## config.mk

```make
export PLATFORM = ihp-sg13g2
export DESIGN_NAME = alu_result_stage
export DESIGN_NICKNAME = d
export VERILOG_FILES = /design/src/rtl/alu_pkg.sv /design/src/rtl/alu_skid_buf.sv /design/src/rtl/alu_result_stage.sv
export SDC_FILE = /design/constraint.sdc
export NUM_CORES = 1
export LEC_CHECK = 0
export BUFFER_PORTS_ARGS = -buffer_cell sg13g2_buf_2
export CORE_MARGIN = 25
export CORE_UTILIZATION = 40
export DETAILED_ROUTE_END_ITERATION = 16
export GPL_ROUTABILITY_DRIVEN = 0
export MAX_ROUTING_LAYER = Metal4
export SLEW_MARGIN = 20
export SYNTH_ARGS = -nofsm -noshare
export SYNTH_HDL_FRONTEND = slang
export SYNTH_SLANG_ARGS = --single-unit
```

## constraint.sdc

```tcl
create_clock -name clk -period 2.7 [get_ports clk]
set_input_delay 0.135 -clock clk [delete_from_list [all_inputs] [get_ports clk]]
set_output_delay 0.135 -clock clk [all_outputs]
set_load 0.01 [all_outputs]
```

## src/rtl/alu_pkg.sv

```systemverilog
// Shared types and constants for the ALU result pipeline stage.
// Latency: none (package only).
// Backpressure: none (package only).
package alu_pkg;

    localparam int ALU_W     = 32;
    localparam int ALU_TAG_W = 5;

    localparam logic [2:0] OP_AND = 3'b000;
    localparam logic [2:0] OP_OR  = 3'b001;
    localparam logic [2:0] OP_ADD = 3'b010;
    localparam logic [2:0] OP_SUB = 3'b110;
    localparam logic [2:0] OP_SLT = 3'b111;

    // One buffered ALU result; flags travel with the entry so they are
    // never recomputed from the stored result.
    typedef struct packed {
        logic [ALU_W-1:0]     result;
        logic [2:0]           op;
        logic [ALU_TAG_W-1:0] tag;
        logic                 zero;
        logic                 neg;
    } alu_entry_t;

    // SLT only ever yields 0 or 1, so its sign bit is meaningless; neg is
    // forced low for it. Unknown opcodes get ordinary flags.
    function automatic alu_entry_t alu_make_entry(
        input logic [ALU_W-1:0]     result,
        input logic [2:0]           op,
        input logic [ALU_TAG_W-1:0] tag
    );
        alu_entry_t e;
        e.result = result;
        e.op     = op;
        e.tag    = tag;
        e.zero   = (result == '0);
        e.neg    = (op == OP_SLT) ? 1'b0 : result[ALU_W-1];
        return e;
    endfunction

endpackage

```

## src/rtl/alu_skid_buf.sv

```systemverilog
// Two-entry valid/ready skid buffer for alu_entry_t (main + skid register).
// Latency: 1 cycle from input transfer to out_valid when empty.
// Backpressure: in_ready is registered, drops only when both entries are full.
// Ports: clk, rst_n (sync, active-low); in_valid/in_ready/in_data upstream;
//        out_valid/out_ready/out_data downstream (out_data is the main register).
module alu_skid_buf
    import alu_pkg::*;
(
    input  logic       clk,
    input  logic       rst_n,
    input  logic       in_valid,
    output logic       in_ready,
    input  alu_entry_t in_data,
    output logic       out_valid,
    input  logic       out_ready,
    output alu_entry_t out_data
);

    typedef enum logic [1:0] {
        EMPTY = 2'd0,
        ONE   = 2'd1,
        TWO   = 2'd2
    } state_t;

    state_t     state_q, state_d;
    alu_entry_t main_q, skid_q;
    logic       in_ready_q;
    logic       in_xfer, out_xfer;
    logic       load_main_in, load_main_skid, load_skid;

    assign in_ready  = in_ready_q;
    assign out_valid = (state_q != EMPTY);
    assign out_data  = main_q;
    assign in_xfer   = in_valid & in_ready_q;
    assign out_xfer  = out_valid & out_ready;

    always_comb begin
        state_d        = state_q;
        load_main_in   = 1'b0;
        load_main_skid = 1'b0;
        load_skid      = 1'b0;
        case (state_q)
            EMPTY: begin
                if (in_xfer) begin
                    state_d      = ONE;
                    load_main_in = 1'b1;
                end
            end
            ONE: begin
                case ({in_xfer, out_xfer})
                    2'b10: begin
                        state_d   = TWO;
                        load_skid = 1'b1;
                    end
                    2'b01: state_d = EMPTY;
                    // Main is consumed this edge, so the new entry replaces it.
                    2'b11: load_main_in = 1'b1;
                    default: ;
                endcase
            end
            TWO: begin
                // in_ready is low here, so only the output side can move.
                if (out_xfer) begin
                    state_d        = ONE;
                    load_main_skid = 1'b1;
                end
            end
            default: state_d = EMPTY;
        endcase
    end

    always_ff @(posedge clk) begin
        if (!rst_n) begin
            state_q    <= EMPTY;
            main_q     <= '0;
            skid_q     <= '0;
            in_ready_q <= 1'b0;
        end else begin
            state_q <= state_d;
            if (load_main_in) begin
                main_q <= in_data;
            end else if (load_main_skid) begin
                main_q <= skid_q;
            end
            if (load_skid) begin
                skid_q <= in_data;
            end
            in_ready_q <= (state_d != TWO);
        end
    end

endmodule

```

## src/rtl/alu_result_stage.sv

```systemverilog
// Registered stage after the ALU: captures result/op/tag, derives zero/neg flags.
// Latency: 1 cycle input-to-output when empty; no combinational in->out path.
// Backpressure: two-entry skid, registered in_ready low only when both are full.
// Ports: clk, rst_n (sync, active-low); in_valid/in_ready/in_result/in_op/in_tag;
//        out_valid/out_ready/out_result/out_op/out_tag/out_zero/out_neg.
// Optional ALU_RESULT_STAGE_STATS_EN adds stat_ops (output transfers) and
// stat_stall (cycles with out_valid & !out_ready), both wrapping 32-bit counters.
module alu_result_stage
    import alu_pkg::*;
#(
    parameter int WIDTH = ALU_W,      // must equal ALU_W (entry layout is fixed)
    parameter int TAG_W = ALU_TAG_W   // must equal ALU_TAG_W
) (
    input  logic             clk,
    input  logic             rst_n,
    input  logic             in_valid,
    output logic             in_ready,
    input  logic [WIDTH-1:0] in_result,
    input  logic [2:0]       in_op,
    input  logic [TAG_W-1:0] in_tag,
    output logic             out_valid,
    input  logic             out_ready,
    output logic [WIDTH-1:0] out_result,
    output logic [2:0]       out_op,
    output logic [TAG_W-1:0] out_tag,
    output logic             out_zero,
`ifdef ALU_RESULT_STAGE_STATS_EN
    output logic             out_neg,
    output logic [31:0]      stat_ops,
    output logic [31:0]      stat_stall
`else
    output logic             out_neg
`endif
);

    alu_entry_t in_entry, out_entry;

    // Flags are derived once here, at capture time.
    assign in_entry = alu_make_entry(in_result, in_op, in_tag);

    alu_skid_buf u_skid (
        .clk       (clk),
        .rst_n     (rst_n),
        .in_valid  (in_valid),
        .in_ready  (in_ready),
        .in_data   (in_entry),
        .out_valid (out_valid),
        .out_ready (out_ready),
        .out_data  (out_entry)
    );

    assign out_result = out_entry.result;
    assign out_op     = out_entry.op;
    assign out_tag    = out_entry.tag;
    assign out_zero   = out_entry.zero;
    assign out_neg    = out_entry.neg;

`ifdef ALU_RESULT_STAGE_STATS_EN
    logic [31:0] stat_ops_q, stat_stall_q;

    always_ff @(posedge clk) begin
        if (!rst_n) begin
            stat_ops_q   <= '0;
            stat_stall_q <= '0;
        end else begin
            if (out_valid & out_ready) begin
                stat_ops_q <= stat_ops_q + 32'd1;
            end
            if (out_valid & !out_ready) begin
                stat_stall_q <= stat_stall_q + 32'd1;
            end
        end
    end

    assign stat_ops   = stat_ops_q;
    assign stat_stall = stat_stall_q;
`endif

endmodule

```

==> results of run 1 <==
worst paths after layout:
path	to	slack, ns	depth (start not counted)
setup reg to reg	u_skid.out_data[29]	1.04	7
hold reg to reg	u_skid.out_data[17]	0.30	2
setup / recovery	u_skid.out_data[29]	1.04	7
hold / removal	u_skid.skid_q[6]	0.03	3
power breakdown:
group,total (uW),internal (uW),switching (uW)
Combinational,256,103,153
Sequential,1840,1820,21.1
Clock,1300,896,400
tightest hold or removal path, stage by stage:
cell and delay, ns:
buf_2 0.06, nand2_1 0.03, a21oi_1 0.05
timing repair:
| item | in CTS | in global routing |
|---|---|---|
| setup buffers | 0 | 0 |
| hold buffers | 0 | 1 |
| hold endpoints to repair | 0 | 1 |
through the flow:
step	setup slack [ns]	hold slack, ns	cells	instance area [um2]	util [%]
after floorplan	1.70	0.194	549	8560	-
after CTS	1.03	0.00581	672	9930	52.1
after detailed placement	1.04	0.296	646	9130	47.9
final	1.04	0.0253	673	9940	52.1
after global routing	0.895	0.00427	673	9940	52.1
after global placement	1.11	0.293	646	9130	47.9
flip-flops by register name, indices dropped and copies added (netlist names):
signal	flops
u_skid.skid_q	42
u_skid.state_q	2
u_skid.out_data	42
u_skid.in_ready	1
per-layer routing:
layer	routed length [um]	GRT usage, %	up-vias
Metal1	-	-	2014
Metal3	7710	10.5	88
Metal4	514	0.0489	0
Metal5	0	-	-
Metal2	8630	15.6	1718
placed cells by master (no fill, tap or decap), drive strengths merged:
cell | synthesis | final
a21o | 2 | 2
a21oi | 43 | 43
a221oi | 41 | 41
a22oi | 40 | 40
and2 | 1 | 1
buf | 42 | 156
dfrbpq | 87 | 87
dlygate4sd3 | 0 | 1
inv | 45 | 54
mux2 | 2 | 2
nand2 | 85 | 85
nand2b | 41 | 41
nand3 | 1 | 1
nand3b | 2 | 2
nand4 | 3 | 3
nor2 | 6 | 6
nor2b | 2 | 2
nor3 | 4 | 4
nor4 | 9 | 9
o21ai | 3 | 3
or2 | 3 | 3
tiehi | 1 | 87
cells by family after synthesis:
kind of cell           share of synthesized area [%]
muxes                                          0.457
buffers and inverters                           10.6
other                                         0.0915
DFF                                             53.7
AOI/OAI and AO/OA                               18.6
and+or+nand+nor                                 16.5
layout make-up:
| cell class | count | area [um2] |
|---|---|---|
| fillers | 1095 | 9130 |
| flip-flops and latches | 87 | 4260 |
| multi-input cells | 288 | 2830 |
| repair buffers | 140 | 1180 |
| clock buffers | 17 | 749 |
| tie cells | 87 | 631 |
| inverters | 45 | 245 |
| clock inverters | 9 | 49.0 |
==> impl_results.md, run 1 <==
- Most common cell in the netlist: dfrbpq_1
- Gr usage total: 8.84%
- Total Power: 3400 uW
- Min Tclk post-route: 1.66 ns
- Synth top cells by count: 87 x dfrbpq_1, 85 x nand2_1, 45 x inv_1
- Routed wire per std cell: 25.0 um
- # resized after CTS: 0
- Endpoints failing setup: 0
- Synth Cell Area: 7940 um2
- Final Hold Viols: 0
- Pre-antenna DRT Iters: 4
- Reg-to-reg startpoint: u_skid.state_q[1]
- Main synth FF type: dfrbpq_1
- Final net count: 710
- Routed via count: 3820
- Worst hold start: in_tag[4]
- Top-area cell type share of the netlist area: 53.7%
- Max VDD drop: 8.02 mV
- Worst Max-Slew Pin Slew: 0.396 ns
- Vias in the first global route: 3962
- Clock Latency Late Sink: 0.30 ns
- Tcrit/Tclk final: 61.4%
- Area Overhead vs Synth: 25.3%
- Clk slew on worst S/H paths: 0.03 ns
- Worst path cell trace: nand3b_1, buf_1, a21oi_2, nor2_1, buf_1, buf_1, a221oi_1
- Via density: 5.68
- Core area: 19100 um2
- RSZ-0062 raised after global routing: false
- CP Max Fanout: 8
- Yosys cell types: 28
- Worst EP required: 2.86 ns
- Maxcap violations: 0
- Initial detailed-routing violation count: 232
- Class of the worst hold path: in2reg
- Pwr Density: 342 nW/um2
- Clk buf depth: 2
- Leak: 0.616 uW
- Worst setup startpoint: u_skid.state_q[1]
- GRT Residual Overflow: 0
- Slew HR: 84.2%
- Max-fanout violation count: 1
- Setup TNS Final: 0 ns
- Tapcells: 0
- Critical path's most frequent cell: buf_1
- Max stage delay on crit path: 0.34 ns
- Yosys warning count: 1
- Core Rows: 36
- Worst path bufs/invs: 3
- Die Y-Extent: 191 um
- Top cell type by total area after synthesis: dfrbpq_1
- Ant diodes: 0
- Initial antenna violation count: 0
- Slew Viols, Final: 0
- DP HPWL: 13.6 mm
- Layout cell share with drive strength beyond 1: 16.2%
- Synth top area cells: dfrbpq_1 54%, nand2_1 7.8%, a221oi_1 7.5%, a22oi_1 5.5%, a21oi_1 4.8%
- Post-synthesis instance total: 463
- Remaining DRCs: 0
- First-pass GRT wire length: 26.4 mm
- H-tree depth: 4
- Initial Util: 41.6%
- Final wirelength: 16.9 mm
- Critical Path AT: 1.82 ns
- Post-synthesis sequential area ratio: 53.7%
- CTS tree: built
- Critical path's slowest cell: nor2_1
- Yosys reg bits: 87
- Status: finished with violations
- Setup CP Type: reg2reg
- CP top delay family: buffers and inverters
- Inserted Clock Buffers: 17
- Clock Tree Root: buf_8
- Number of clock sinks: 87
- Critical path startpoint category: register
- Post-DRT Antenna Nets: 0
- Die Area: 36400 um2
- Max Fclk: 603 MHz
- I/O pin cnt: 88
- Largest net degree at the start of global routing: 17
- Port bufs: 87
- Die Width: 191 um
- Failing checks: fanout limit
- Mean Syn Cell Area: 17.1 um2
- Final Skew: 0.00798 ns
- Worst Setup End Kind: register
No activity file was read; power rests on OpenSTA's default activity.
==> inputs of run 2 (changes only) <==
--- a/config.mk
+++ b/config.mk
@@ -5,6 +5,7 @@
 export SDC_FILE = /design/constraint.sdc
 export NUM_CORES = 1
 export LEC_CHECK = 0
+export ABC_AREA = 1
 export BUFFER_PORTS_ARGS = -buffer_cell sg13g2_buf_2
 export CORE_MARGIN = 25
 export CORE_UTILIZATION = 40
==> constraint.sdc (replaced) <==
create_clock -name clk -period 1.58 [get_ports clk]
set_input_delay 0.079 -clock clk [delete_from_list [all_inputs] [get_ports clk]]
set_output_delay 0.079 -clock clk [all_outputs]
set_load 0.01 [all_outputs]
==> impl_results.md, run 2 <==
- Total Power: 5030 uW (+48%)
- Min Tclk post-route: 1.45 ns (-0.208 ns)
- Slew HR: 90.5% (+6.3 points)
- Die Y-Extent: 189 um (-1.0%)
- H-tree depth: 4 (unchanged)
- Area Overhead vs Synth: 32.4%
- Commonest cells after routing, fill and taps aside: 126 x a21oi_1, 89 x buf_2, 87 x dfrbpq_1, 87 x tiehi, 83 x o21ai_1
- Top-area cell type share of the netlist area: 55.2% (+1.5 points)
- Max-fanout violation count: 1 (unchanged)
- Clk slew on worst S/H paths: 0.03 ns (about the same)
- Failing checks: fanout limit
- Routed wire per std cell: 22.0 um (-12%)
- Largest net degree at the start of global routing: 17 (unchanged)
- Initial Util: 41.0% (-0.60 points)
- Critical path's slowest cell: dlygate4sd3_1
- Synth Cell Area: 7710 um2 (-2.8%)
- Worst path cell trace: inv_1, nor3_2, nand2_2, buf_1, buf_1, a21oi_1, a21oi_1, dlygate4sd3_1
- Initial detailed-routing violation count: 225 (-3.0%)
- Leak: 0.592 uW (-3.8%)
- Remaining DRCs: 0 (unchanged)
- CP top delay family: buffers and inverters
- Clk buf depth: 2 (unchanged)
- Final net count: 778 (+9.6%)
- Commonest non-fill, non-tap cell in the layout: a21oi_1
- GRT Metal2 Usage: 15.1% (-0.46 points)
- Post-synthesis instance total: 478 (+3.2%)
- Gr usage total: 8.73% (-0.11 points)
- Inserted Clock Buffers: 17 (unchanged)
- Final wirelength: 16.3 mm (-3.1%)
- RSZ-0062 raised after global routing: false
- Most common cell in the netlist: a21oi_1
- GR Util Metal3: 10.6% (+0.12 points)
- Clock Latency Late Sink: 0.34 ns (+0.04 ns)
- Max stage delay on crit path: 0.38 ns (+0.04 ns)
- First-pass GRT wire length: 25.9 mm (-1.7%)
- Tapcells: 0 (unchanged)
- I/O pin cnt: 88 (unchanged)
- Slew Viols, Final: 0 (unchanged)
- Critical Path AT: 1.67 ns (-0.15 ns)
- Post-DRT Antenna Nets: 0 (unchanged)
- CP Max Fanout: 7 (-1)
- Via density: 5.19 (-8.6%)
- Port bufs: 87 (unchanged)
- Maxcap violations: 0 (unchanged)
- Mean Syn Cell Area: 16.1 um2 (-5.8%)
- Critical path startpoint category: register
- Yosys cell types: 20 (-29%)
- Die Width: 189 um (-1.0%)
- Core Rows: 36 (unchanged)
- Layout cell share with drive strength beyond 1: 16.5% (+0.27 points)
- Vias in the first global route: 4150 (+4.7%)
- Yosys warning count: 1 (unchanged)
- Final Skew: 0.00259 ns (-0.00539 ns)
- Routed via count: 3846 (+0.68%)
- Fin area: 10200 um2 (+2.7%)
- Main synth FF type: dfrbpq_1
- Setup CP Type: reg2reg
- Class of the worst hold path: in2reg
- Ant diodes: 0 (unchanged)
- Worst Max-Slew Pin Slew: 0.237 ns (-0.158 ns)
- Yosys reg bits: 87 (unchanged)
- Dpl cell area: 9080 um2 (-0.50%)
- Pwr Density: 492 nW/um2 (+44%)
- Final Hold Viols: 0 (unchanged)
- Worst Setup End Kind: register
- Worst path bufs/invs: 4 (+1)
- DP Cell Count: 673 (+4.2%)
- Fillcell total: 1095 (unchanged)
- Max VDD drop: 3.97 mV (-51%)
- Die Area: 35700 um2 (-2.1%)
- Setup TNS Final: 0 ns (unchanged)
- Synth top cells by count: 126 x a21oi_1, 87 x dfrbpq_1, 83 x o21ai_1
- Number of clock sinks: 87 (unchanged)
- Initial antenna violation count: 0 (unchanged)
- Busiest grt layer: Metal2
- Metal4 Usage GRT: 0% (-0.049 points)
- Pre-antenna DRT Iters: 4 (unchanged)
- Worst EP required: 1.80 ns (-1.06 ns)
- Max Fclk: 689 MHz (+14%)
- CTS tree: built
- Core area: 18800 um2 (-1.4%)
- GRT Residual Overflow: 0 (unchanged)
- Clock Tree Root: buf_4
- Status: finished with violations
- Final cell count without fillers: 741 (+10%)
- Top cell type by total area after synthesis: dfrbpq_1
- DP HPWL: 12.9 mm (-5.1%)
- Post-synthesis sequential area ratio: 55.2% (+1.5 points)
- Synth top area cells: dfrbpq_1 55%, a21oi_1 15%, o21ai_1 9.8%, nand2_1 5.4%, buf_8 4.0%
- Tcrit/Tclk final: 91.8% (+30 points)
- Endpoints failing setup: 0 (unchanged)
[run 2: worst paths after layout]
check                         start                   to  slack (ns)  depth (start not counted)
setup / recovery    u_skid.in_ready  u_skid.out_data[36]        0.13                          8
setup reg to reg    u_skid.in_ready  u_skid.out_data[36]        0.13                          8
hold reg to reg   u_skid.skid_q[24]    u_skid.skid_q[24]        0.29                          2
hold / removal            out_ready    u_skid.state_q[1]        0.05                          5
[run 2: timing repair]
item,4_1_cts,5_1_grt
setup buffers,0,0
hold buffers,42,0
setup endpoints to repair,0,1
resized for setup,0,1
hold endpoints to repair,80,0
[run 2: layout make-up]
cell class | instances | area (um2) | share of cell area [%]
clock buffer | 17 | 392 | 3.84
clock inverter | 9 | 49.0 | 0.480
inverter | 52 | 303 | 2.97
multi-input combinational | 302 | 2620 | 25.6
sequential | 87 | 4260 | 41.7
tie | 87 | 631 | 6.18
timing repair buffer | 187 | 1960 | 19.2
[run 2: through the flow]
step / hold slack, ns / util, % / worst slack, ns
after floorplan: 0.181 / - / 0.695
after global placement: 0.269 / 48.3 / 0.278
after detailed placement: 0.273 / 48.3 / 0.248
after CTS: 0.0366 / 54.3 / 0.0636
after global routing: 0.0391 / 54.3 / 0.0201
final: 0.0459 / 54.3 / 0.129
[run 2: worst reg2reg max path, stage by stage (launching register included)]
cell,delay [ns]
dfrbpq_1,0.21
inv_1,0.05
nor3_2,0.11
nand2_2,0.11
buf_1,0.15
buf_1,0.16
a21oi_1,0.10
a21oi_1,0.07
dlygate4sd3_1,0.38
[run 2: layer usage]
layer,share of wire [%],routed length (um),vias up
Metal1,-,-,2095
Metal2,53,8620,1719
Metal3,47,7590,32
Metal4,0.69,113,0
Metal5,0,0,-
[run 2: cells by family after synthesis]
| logic type | share of synthesized area, % |
|---|---|
| AO/OA/AOI/OAI | 24.7 |
| flip-flops | 55.2 |
| AND/OR/NAND/NOR | 9.13 |
| buffers and inverters | 10.8 |
| other | 0.0941 |
[run 2: power breakdown]
group | total [uW] | internal (uW) | switching, uW
clock | 1350 | 781 | 569
sequential | 3160 | 3120 | 40.9
combinational | 511 | 227 | 284
